$ cat config.mk
export PLATFORM = ihp-sg13g2
export DESIGN_NAME = cell_counter
export DESIGN_NICKNAME = d
export VERILOG_FILES = /design/src/rtl/cell_counter_dffr.sv /design/src/rtl/cell_counter.sv
export SDC_FILE = /design/constraint.sdc
export NUM_CORES = 1
export LEC_CHECK = 0
export BUFFER_PORTS_ARGS = -buffer_cell sg13g2_buf_2
export CAP_MARGIN = 20
export CORE_AREA = 22 22 85 88
export CTS_CLUSTER_DIAMETER = 100
export DETAILED_ROUTE_END_ITERATION = 8
export DIE_AREA = 0 0 107 110
export HOLD_SLACK_MARGIN = 0.15
export SLEW_MARGIN = 20
export SYNTH_ARGS = -nofsm -noshare
export SYNTH_HDL_FRONTEND = slang
export SYNTH_HIERARCHICAL = 1
export SYNTH_SLANG_ARGS = --single-unit
$ cat constraint.sdc
create_clock -name CLK -period 1 [get_ports CLK]
set_input_delay 0 -clock CLK [delete_from_list [all_inputs] [get_ports CLK]]
set_output_delay 0 -clock CLK [all_outputs]
set_load 0.1 [all_outputs]
$ cat src/rtl/cell_counter_dffr.sv
// Stdcell flop with asynchronous active-low clear, the resettable companion of
// the plain edge-triggered flop cell.
module dffr (
   input  logic D,
   input  logic CLK,
   input  logic RST_N,
   output logic Q
);

   logic q_q;

   always_ff @(posedge CLK or negedge RST_N) begin
      if (!RST_N) begin
         q_q <= 1'b0;
      end else begin
         q_q <= D;
      end
   end

   assign Q = q_q;

endmodule

$ cat src/rtl/cell_counter.sv
// Loadable up/down counter assembled from dffr cells, a toggle chain, a per-bit
// load mux and a terminal-count detect.
module cell_counter #(
   parameter int unsigned WIDTH = 4
) (
   input  logic             CLK,
   input  logic             RST_N,
   input  logic             EN,
   input  logic             LOAD,
   input  logic             UP,
   input  logic [WIDTH-1:0] D,
   output logic [WIDTH-1:0] Q,
   output logic             TC
);

   logic [WIDTH-1:0] count_q;
   logic [WIDTH-1:0] count_d;
   // eq[i] is high when bit i already sits at the direction's carry value
   logic [WIDTH-1:0] eq;
   logic             load_n;

   assign load_n = ~LOAD;

   for (genvar i = 0; i < WIDTH; i++) begin : g_bit
      logic toggle;
      logic count_nx;

      assign eq[i] = ~(count_q[i] ^ UP);

      if (i == 0) begin : g_lsb
         assign toggle = EN;
      end else begin : g_upper
         assign toggle = EN & (&eq[i-1:0]);
      end

      assign count_nx   = count_q[i] ^ toggle;
      assign count_d[i] = (LOAD & D[i]) | (load_n & count_nx);

      dffr u_ff (
         .D     (count_d[i]),
         .CLK   (CLK),
         .RST_N (RST_N),
         .Q     (count_q[i])
      );
   end

   // High in the cycle before a wrap so TC can feed the next stage's EN
   assign TC = EN & load_n & (&eq);
   assign Q  = count_q;

endmodule
==> results of run 1 <==
metal layers:
| layer | global-route usage (%) | vias to the layer above | part of all wire (%) |
|---|---|---|---|
| Metal5 | 0 | - | 0 |
| Metal4 | 0 | 0 | 0 |
| Metal3 | 3.121 | 0 | 51 |
| Metal2 | 3.758 | 107 | 49 |
| Metal1 | - | 148 | - |
stage by stage:
| stage | utilization (%) | cell area, um2 | cells | power [mW] | hold slack, ns |
|---|---|---|---|---|---|
| 6_report | 18.99 | 767.5 | 53 | 0.5708 | 0.2585 |
| 3_5_place_dp | 14.50 | 586.1 | 40 | 0.4359 | 0.1723 |
| 3_3_place_gp | 14.50 | 586.1 | 40 | 0.4338 | 0.1645 |
| 5_1_grt | 18.99 | 767.5 | 53 | 0.6002 | 0.2632 |
| 4_1_cts | 18.99 | 767.5 | 53 | 0.5735 | 0.2592 |
| 2_1_floorplan | - | 468.1 | 27 | 0.3898 | 0.08096 |
report_power, final:
group          total (mW)  switching, mW  internal [mW]
logic               0.187          0.119         0.0680
clock network       0.115         0.0448         0.0698
registers           0.269         0.0224          0.247
total               0.571          0.186          0.385
worst max-delay path by stage:
stage                                endpoint  cells after the start  slack, ns
floorplan                                  TC                      3      0.009
global placement                           TC                      4       0.25
detailed placement                         TC                      4       0.23
CTS                 g_bit[1].u_ff/Q$_DFF_PN0_                      5       0.06
global route                               TC                      4       0.03
finish              g_bit[1].u_ff/Q$_DFF_PN0_                      5       0.07
layout by cell type, fill, tap and decap left out:
cell	Yosys	final
dfrbpq_1	4	1
nor4_2	1	1
inv_1	1	1
buf_2	0	16
xnor2_1	3	3
xor2_1	2	2
dlygate4sd3_1	0	9
and4_1	1	1
nor3_1	1	1
o21ai_1	5	5
nor2_2	0	1
nand2_1	4	4
and3_1	1	1
mux2_1	2	2
dfrbpq_2	0	3
buf_1	0	1
nor2b_1	1	1
worst min-delay path: stages:
cell	delay (ns)
buf_2	0.09
xnor2_1	0.07
nand2_1	0.05
xor2_1	0.09
o21ai_1	0.06
kinds of logic (layout without fill, tap and decap cells):
logic type / count (synthesis) / in the layout
compound gates: 5 / 5
xor+xnor: 5 / 5
buf+inv: 1 / 27
flops: 4 / 4
mux: 2 / 2
simple gates: 10 / 10
what timing repair did:
item                                    in CTS  in global routing
hold buffers                                 9                  0
hold endpoints to repair                     8                  0
endpoints found under the setup margin       0                  0
area by class of cell:
cell class / instances / share of cell area, %
inverters: 1 / 0.7092
flip-flops and latches: 4 / 26.24
repair buffers: 22 / 34.52
multi-input cells: 22 / 34.04
clock buffers: 4 / 4.492
==> results.yml, run 1 <==
status:
  run_status: "finished, final reports clean"
sta:
  fin_ws_ns: 0.06813
  fanout_violations: 0
  layout_worst_path_cycle_share_pct: 93.19
  finalWorstPathRequiredPeriod_ns: 0.9319
  tightestPinTransition_ns: 0.2242
  finalSetupViolCount: 0
  rsz0062_at_grt: "false"
  worst_slew_margin_rel_pct: 91.06
  final-hold-violation-count: 0
  final-max-slew-violation-count: 0
  timing.clock.skew_ns: 0.001420
  tns_ns: 0
  max_freq_mhz: 1073
min_path:
  hold-path-endpoint: "g_bit[1].u_ff/Q$_DFF_PN0_"
  hold_class: "in -> reg"
  hold_path.startpoint: "UP"
  hold_path_depth: 5
worst_setup_path:
  critPathCaptureType: "flop"
  ff2ff_path_depth: 3
  critPathKind: "in -> reg"
  timing.critical_path.slowest_stage_cell: "dlygate4sd3_1"
  cp_top_family: "buffers and inverters"
  regToRegSetupSlack_ns: 0.24
  delay_contributed_by_the_slowest_stage_of_the_critical_path_ns: 0.38
  critPathLaunch: "LOAD"
  regToRegEndpoint: "g_bit[3].u_ff/Q$_DFF_PN0_"
  timing.critical_path.buf_inv: 3
  critical_path.reg2reg.startpoint: "g_bit[0].u_ff/Q$_DFF_PN0_"
  worstPathMaxFanout: 8
  path_cells: "dlygate4sd3_1, buf_2, nand2_1, dlygate4sd3_1, o21ai_1"
  cp_data_arrival_time_ns: 0.94
  worstSetupStartpointType: "input pin"
  critical-path-top-cell-by-count: "dlygate4sd3_1"
  required_ns: 1.01
synth:
  mux_contribution_to_synthesized_area_pct: 7.905
  synth_compound_gate_area_share_pct: 9.881
  yosys_warnings: 7
  yosys.area.top_type: "dfrbpq_1"
  synth_comb_area_leader: "simple AND/OR/NAND/NOR gates"
  post-synth-top-area-fraction_pct: 42.69
  top_post_synthesis_cells_by_count: "5 x o21ai_1, 4 x dfrbpq_1, 4 x nand2_1"
  synthesis.nets: 36
  postSynthAreaPerCell_um2: 17.00
  synth.cell_area_um2: 459.0
  synth_simple_gate_area_share_pct: 22.53
  yosys_most_used_dff: "dfrbpq_1"
  yosys-top-cells-area: "dfrbpq_1 43%, o21ai_1 9.9%, xnor2_1 9.5%"
  yosysSeqAreaShare_pct: 42.69
  postSynthCellCount: 27
  yosys.cell_count.top_type: "o21ai_1"
  synth.ff_latch_count: 4
  post_synth_xor_area_fraction_pct: 15.81
  synthDistinctLibCells: 13
clocking:
  clock_tree_from_tritoncts: "built"
  cts-root-buf: "buf_2"
  cts_made_buffers: 3
  post-cts-setup-buffers: 0
  clkSinkCount: 4
  max-clock-path-buffers: 2
  clkTransAtPathRegs_ns: 0.03
  cts.repair.resized: 0
  clkLatencyLatePin_ns: 0.14
  htree_levels: 1
cells_and_area:
  nets_final: 63
  count_of_fill_cells_added_during_filler_insertion: 300
  multi_input_comb_area_um2: 261.3
  share_of_post_route_cells_with_drive_strength_above_1_pct: 39.62
  largest_reg_flops: 4
  syn2layout_area_growth_pct: 67.19
  antenna-diode-count: 0
  ff_latch_area_um2: 201.4
floorplanning:
  fp.coreArea_um2: 4041
  initial_core_util_pct: 11.36
  floorplan.tapcells: 0
  floorplan.io_pins: 14
  dieArea_um2: 11770
  die-height_um: 110
  placementRows: 17
  die_w_um: 107
route:
  wire_per_inst_um: 24.19
  routed-wl-metal3_um: 660
  wl_metal4_um: 0
  routedLengthmetal2_um: 622
  postRouteAntennaNets: 0
  drtPass1Iterations: 3
  total_drc_errors_in_the_routed_layout: 0
  via_count: 255
  detailedRoute.firstIterationViolations: 11
  via_per_inst: 4.811
  wl_mm: 1.282
power_and_ir_drop:
  powerDensity_nw_per_um2: 743.8
  power.leakage_nw: 208.4
  power.ir.vdd_worst_v: 0.003161
global_routing:
  pin_count_of_the_biggest_net_entering_global_routing: 9
  track_usage_pct: 1.707
  grt_first_pass_wirelength_mm: 1.922
  overflow: 0
  antenna_found_initial: 0
  grt_pass1_vias: 284
placed_design:
  port-buffer-count: 13
  pre_cts_ws_ns: 0.2347
  gp_congestion: 0.5129
  hpwl_um: 988.3
flow_run:
  cap_viol_max_count: 0
Power figures use the tool's default switching activity.
==> inputs of run 2 (changes only) <==
--- a/config.mk
+++ b/config.mk
@@ -12,6 +12,8 @@
 export DETAILED_ROUTE_END_ITERATION = 8
 export DIE_AREA = 0 0 107 110
 export HOLD_SLACK_MARGIN = 0.15
+export RECOVER_POWER = 50
+export SKIP_LAST_GASP = 1
 export SLEW_MARGIN = 20
 export SYNTH_ARGS = -nofsm -noshare
 export SYNTH_HDL_FRONTEND = slang
==> results.yml, run 2 (synthesized netlist as in run 1, its figures left out) <==
status:
  run_status: "finished, final reports clean"
floorplanning:
  die-height_um: 110
  dieArea_um2: 11770
  placementRows: 17
  floorplan.io_pins: 14
  die_w_um: 107
  initial_core_util_pct: 11.36
  fp.coreArea_um2: 4041
  floorplan.tapcells: 0
cells_and_area:
  nets_final: 63
  share_of_post_route_cells_with_drive_strength_above_1_pct: 33.96
  multi_input_comb_area_um2: 261.3
  count_of_fill_cells_added_during_filler_insertion: 302
  final_instance_area_um2: 762.0
  layout_commonest_cell: "buf_2"
  largest_reg_flops: 4
  antenna-diode-count: 0
  ff_latch_area_um2: 201.4
  syn2layout_area_growth_pct: 66.01
  layout_common_cells: "13 x buf_2, 9 x dlygate4sd3_1, 5 x o21ai_1"
clocking:
  cts_made_buffers: 3
  max-clock-path-buffers: 2
  clkLatencyLatePin_ns: 0.14
  cts-root-buf: "buf_2"
  post-cts-setup-buffers: 0
  clkTransAtPathRegs_ns: 0.03
  clkSinkCount: 4
  htree_levels: 1
  clock_tree_from_tritoncts: "built"
worst_setup_path:
  worstPathMaxFanout: 8
  required_ns: 1.01
  critPathKind: "in -> reg"
  worstSetupStartpointType: "input pin"
  ff2ff_path_depth: 3
  cp_data_arrival_time_ns: 0.95
  regToRegEndpoint: "g_bit[3].u_ff/Q$_DFF_PN0_"
  critPathCaptureType: "flop"
  regToRegSetupSlack_ns: 0.24
  critical_path.reg2reg.startpoint: "g_bit[0].u_ff/Q$_DFF_PN0_"
route:
  detailedRoute.firstIterationViolations: 11
  via_count: 253
  wire_per_inst_um: 24.23
  total_drc_errors_in_the_routed_layout: 0
  postRouteAntennaNets: 0
  via_per_inst: 4.774
  drtPass1Iterations: 3
  wl_mm: 1.284
sta:
  finalSetupViolCount: 0
  tns_ns: 0
  worst_slew_margin_rel_pct: 83.16
  layout_worst_path_cycle_share_pct: 93.30
  max_freq_mhz: 1072
  final-hold-violation-count: 0
  rsz0062_at_grt: "false"
  fanout_violations: 0
  tightestPinTransition_ns: 0.4222
  timing.clock.skew_ns: 0.001416
  final-max-slew-violation-count: 0
  finalWorstPathRequiredPeriod_ns: 0.9330
global_routing:
  overflow: 0
  pin_count_of_the_biggest_net_entering_global_routing: 9
  grt_first_pass_wirelength_mm: 1.922
  grt_use_metal2_pct: 3.758
  gr-max-usage-layer: "Metal2"
  grt_pass1_vias: 284
  groute.layer.metal3.usage_pct: 3.121
  antenna_found_initial: 0
  track_usage_pct: 1.707
  globalRoutemetal4Util_pct: 0
power_and_ir_drop:
  powerDensity_nw_per_um2: 742.8
  total_power_mw: 0.5661
  power.ir.vdd_worst_v: 0.002799
  power.leakage_nw: 208.2
placed_design:
  gp_congestion: 0.5129
  hpwl_um: 988.3
  port-buffer-count: 13
  place_area_um2: 586.1
flow_run:
  cap_viol_max_count: 0
min_path:
  hold_path_depth: 5
  hold_class: "in -> reg"
  hold_path.startpoint: "UP"
  hold-path-endpoint: "g_bit[1].u_ff/Q$_DFF_PN0_"
-- run 2: changes by cell type in the layout (fill, tap and decap cells not counted) --
cell	previous run	this run
buf_1	1	4
buf_2	16	13
-- run 2: critical path: stages --
cell and delay, ns:
dlygate4sd3_1 0.34, buf_2 0.12, nand2_1 0.06, dlygate4sd3_1 0.38, o21ai_1 0.04
-- run 2: report_power, final --
group          internal [mW]  switching, mW  total (mW)
combinational         0.0645          0.117       0.182
clock                 0.0698         0.0448       0.115
sequential             0.247         0.0226       0.269
-- run 2: area by class of cell --
type / count / share of cell area (%)
clock buffer: 4 / 4.524
multi-input combinational: 22 / 34.29
timing repair buffer: 22 / 34.05
inverter: 1 / 0.7143
sequential: 4 / 26.43
-- run 2: through the flow --
step / setup WS, ns / std cells / hold slack (ns) / util (%)
4_1_cts: 0.06145 / 53 / 0.2592 / 18.99
3_5_place_dp: 0.2347 / 40 / 0.1723 / 14.50
5_1_grt: 0.02932 / 53 / 0.2632 / 18.86
3_3_place_gp: 0.2460 / 40 / 0.1645 / 14.50
2_1_floorplan: 0.008993 / 27 / 0.08096 / -
6_report: 0.06704 / 53 / 0.2585 / 18.86
-- run 2: layer usage --
| metal | wire length (um) | vias up | part of all wire [%] |
|---|---|---|---|
| Metal5 | 0 | - | 0 |
| Metal2 | 623 | 105 | 49 |
| Metal3 | 661 | 0 | 51 |
| Metal1 | - | 148 | - |
| Metal4 | 0 | 0 | 0 |
-- run 2: worst max-delay path by stage --
stage / slack, ns / end / cells after the start / startpoint
6_report: 0.07 / g_bit[1].u_ff/Q$_DFF_PN0_ / 5 / LOAD
5_1_grt: 0.03 / TC / 4 / g_bit[0].u_ff/Q$_DFF_PN0_
4_1_cts: 0.06 / g_bit[1].u_ff/Q$_DFF_PN0_ / 5 / LOAD
3_5_place_dp: 0.23 / TC / 4 / g_bit[1].u_ff/Q$_DFF_PN0_
3_3_place_gp: 0.25 / TC / 4 / g_bit[1].u_ff/Q$_DFF_PN0_
2_1_floorplan: 0.009 / TC / 3 / g_bit[1].u_ff/Q$_DFF_PN0_
-- run 2: repair_timing --
item                      4_1_cts  5_1_grt
hold buffers                    9        0
resized for setup               0        0
hold endpoints to repair        8        0
==> inputs of run 3 (changes only) <==
--- a/config.mk
+++ b/config.mk
@@ -5,12 +5,13 @@
 export SDC_FILE = /design/constraint.sdc
 export NUM_CORES = 1
 export LEC_CHECK = 0
+export ABC_AREA = 1
 export BUFFER_PORTS_ARGS = -buffer_cell sg13g2_buf_2
 export CAP_MARGIN = 20
-export CORE_AREA = 22 22 85 88
+export CORE_AREA = 20 20 83 86
 export CTS_CLUSTER_DIAMETER = 100
 export DETAILED_ROUTE_END_ITERATION = 8
-export DIE_AREA = 0 0 107 110
+export DIE_AREA = 0 0 103 106
 export HOLD_SLACK_MARGIN = 0.15
 export RECOVER_POWER = 50
 export SKIP_LAST_GASP = 1
==> results.yml, run 3 <==
status:
  run_status: "finished, final reports clean"
worst_setup_path:
  critical_path.reg2reg.startpoint: "g_bit[1].u_ff/Q$_DFF_PN0_"
  regToRegEndpoint: "g_bit[3].u_ff/Q$_DFF_PN0_"
  ff2ff_path_depth: 6
  worstSetupStartpointType: "input pin"
  critPathKind: "in -> reg"
  critPathCaptureType: "flop"
  cp_data_arrival_time_ns: 0.98
  regToRegSetupSlack_ns: 0.13
  required_ns: 1.03
  worstPathMaxFanout: 1
power_and_ir_drop:
  powerDensity_nw_per_um2: 636.0
  internal_cell_power_mw: 0.3812
  power.leakage_nw: 185.3
  p_sw_share_pct: 31.58
  power.ir.vdd_worst_v: 0.004450
  clkPwrFrac_pct: 20.6
  switchingPower_mw: 0.1760
  combPwrFrac_pct: 33.7
  seqPwrFrac_pct: 45.7
cells_and_area:
  share_of_post_route_cells_with_drive_strength_above_1_pct: 32.39
  final_instance_area_um2: 876.4
  antenna-diode-count: 0
  syn2layout_area_growth_pct: 74.37
  largest_reg_flops: 4
  layout_commonest_cell: "buf_2"
  nets_final: 81
  layout_common_cells: "12 x buf_2, 10 x nand2_1, 10 x dlygate4sd3_1"
  post-route-util_pct: 23.22
sta:
  fanout_violations: 0
  worst_slew_margin_rel_pct: 83.03
  max_freq_mhz: 1045
  layout_worst_path_cycle_share_pct: 95.69
  final-hold-violation-count: 0
  tightestPinTransition_ns: 0.4254
  timing.clock.skew_ns: 0.006083
  tns_ns: 0
  final-max-slew-violation-count: 0
  finalSetupViolCount: 0
  finalWorstPathRequiredPeriod_ns: 0.9569
synth:
  yosys-top-cells-area: "dfrbpq_1 39%, nand2_1 16%, nand3_1 7.2%"
  yosys.cell_count.top_type: "nand2_1"
  synthesis.nets: 48
  synthDistinctLibCells: 15
  yosysSeqAreaShare_pct: 38.99
  yosys_warnings: 7
  post-synth-top-area-fraction_pct: 38.99
  top_post_synthesis_cells_by_count: "11 x nand2_1, 4 x dfrbpq_1, 4 x nand3_1"
  postSynthCellCount: 39
  synth.ff_latch_count: 4
  yosys_most_used_dff: "dfrbpq_1"
  synth.cell_area_um2: 502.6
  yosys.area.top_type: "dfrbpq_1"
  postSynthAreaPerCell_um2: 12.89
flow_run:
  cap_viol_max_count: 0
clocking:
  htree_levels: 1
  cts-root-buf: "buf_2"
  max-clock-path-buffers: 2
  clkSinkCount: 4
  cts_made_buffers: 3
  clkTransAtPathRegs_ns: 0.04
  clkLatencyLatePin_ns: 0.14
  clock_tree_from_tritoncts: "built"
floorplanning:
  floorplan.io_pins: 14
  placementRows: 16
  fp.coreArea_um2: 3774
  die_w_um: 103
  die-height_um: 106
  dieArea_um2: 10920
  floorplan.tapcells: 0
  initial_core_util_pct: 13.32
route:
  wl_metal4_um: 10
  drtPass1Iterations: 2
  via_count: 334
  wire_per_inst_um: 18.52
  via_per_inst: 4.704
  postRouteAntennaNets: 0
  total_drc_errors_in_the_routed_layout: 0
  detailedRoute.firstIterationViolations: 51
  routed-wl-metal3_um: 630
  wl_mm: 1.315
  routedLengthmetal2_um: 675
global_routing:
  track_usage_pct: 1.763
  antenna_found_initial: 0
  grt_first_pass_wirelength_mm: 1.886
  overflow: 0
  grt_pass1_vias: 320
  pin_count_of_the_biggest_net_entering_global_routing: 7
placed_design:
  port-buffer-count: 13
  gp_congestion: 0.5060
  place_area_um2: 633.2
  hpwl_um: 987.6
min_path:
  hold_path_depth: 4
  hold_path.startpoint: "LOAD"
  hold-path-endpoint: "g_bit[2].u_ff/Q$_DFF_PN0_"
  hold_class: "in -> reg"
-- run 3: cell types whose count changed after synthesis, sizes merged, moves of 2 or more --
cell,before,now
inv,1,5
mux2,2,0
nand2,4,13
nand3,0,4
nor2,1,3
o21ai,5,3
-- run 3: kinds of logic (layout without fill, tap and decap cells) --
group           Yosys count  in the layout  share of synthesized area [%]
compound gates            4              4                          7.220
flops                     4              4                          38.99
simple gates             23             23                          38.27
xor+xnor                  3              3                          8.664
buf+inv                   5             37                          6.859
-- run 3: repair_timing --
item | 4_1_cts | 5_1_grt
setup buffers | 0 | 5
pin swaps | 0 | 2
hold buffers | 10 | 0
resized for setup | 1 | 1
endpoints found under the hold margin | 8 | 0
endpoints found under the setup margin | 1 | 1
cloned | 0 | 0
-- run 3: critical path, cell delays in order --
cell           delay [ns]
dlygate4sd3_1        0.34
buf_2                0.07
nand2_1              0.05
dlygate4sd3_1        0.38
o21ai_1              0.05
nand2_1              0.07
nand2_1              0.03
-- run 3: layout make-up --
cell class	count	area, um2
fillers	277	2898
repair buffers	28	326.6
multi-input cells	30	279.4
flip-flops and latches	4	201.4
clock buffers	4	34.47
inverters	5	34.47
-- run 3: worst max path at each step --
stage / startpoint / to / slack, ns / cells after the start
2_1_floorplan: g_bit[0].u_ff/Q$_DFF_PN0_ / TC / -0.04 / 6
3_3_place_gp: g_bit[0].u_ff/Q$_DFF_PN0_ / TC / 0.14 / 7
3_5_place_dp: g_bit[0].u_ff/Q$_DFF_PN0_ / TC / 0.13 / 7
4_1_cts: g_bit[0].u_ff/Q$_DFF_PN0_ / TC / 0.02 / 7
5_1_grt: g_bit[1].u_ff/Q$_DFF_PN0_ / TC / -0.04 / 5
6_report: D[3] / g_bit[3].u_ff/Q$_DFF_PN0_ / 0.04 / 7
-- run 3: layer usage --
metal / global-route usage [%] / up-vias / part of all wire, %
Metal4: 0 / 0 / 0.76
Metal3: 2.600 / 6 / 48
Metal1: - / 189 / -
Metal2: 4.782 / 139 / 51
Metal5: 0 / - / 0
-- run 3: stage by stage --
stage / hold WS (ns) / std cells / power (mW) / setup WS [ns]
2_1_floorplan: 0.09561 / 39 / 0.3702 / -0.03940
3_3_place_gp: 0.1656 / 52 / 0.4109 / 0.1418
3_5_place_dp: 0.1643 / 52 / 0.4125 / 0.1284
4_1_cts: 0.1523 / 66 / 0.5540 / 0.01771
5_1_grt: 0.1831 / 71 / 0.5885 / -0.04422
6_report: 0.1663 / 71 / 0.5574 / 0.04310
-- run 3: power groups by stage --
stage                     clock network [mW]  registers, mW  logic (mW)
after floorplan                            0          0.321      0.0496
after global placement                     0          0.256       0.155
after detailed placement                   0          0.256       0.156
after CTS                              0.116          0.255       0.183
after global routing                   0.130          0.257       0.201
final                                  0.115          0.254       0.188
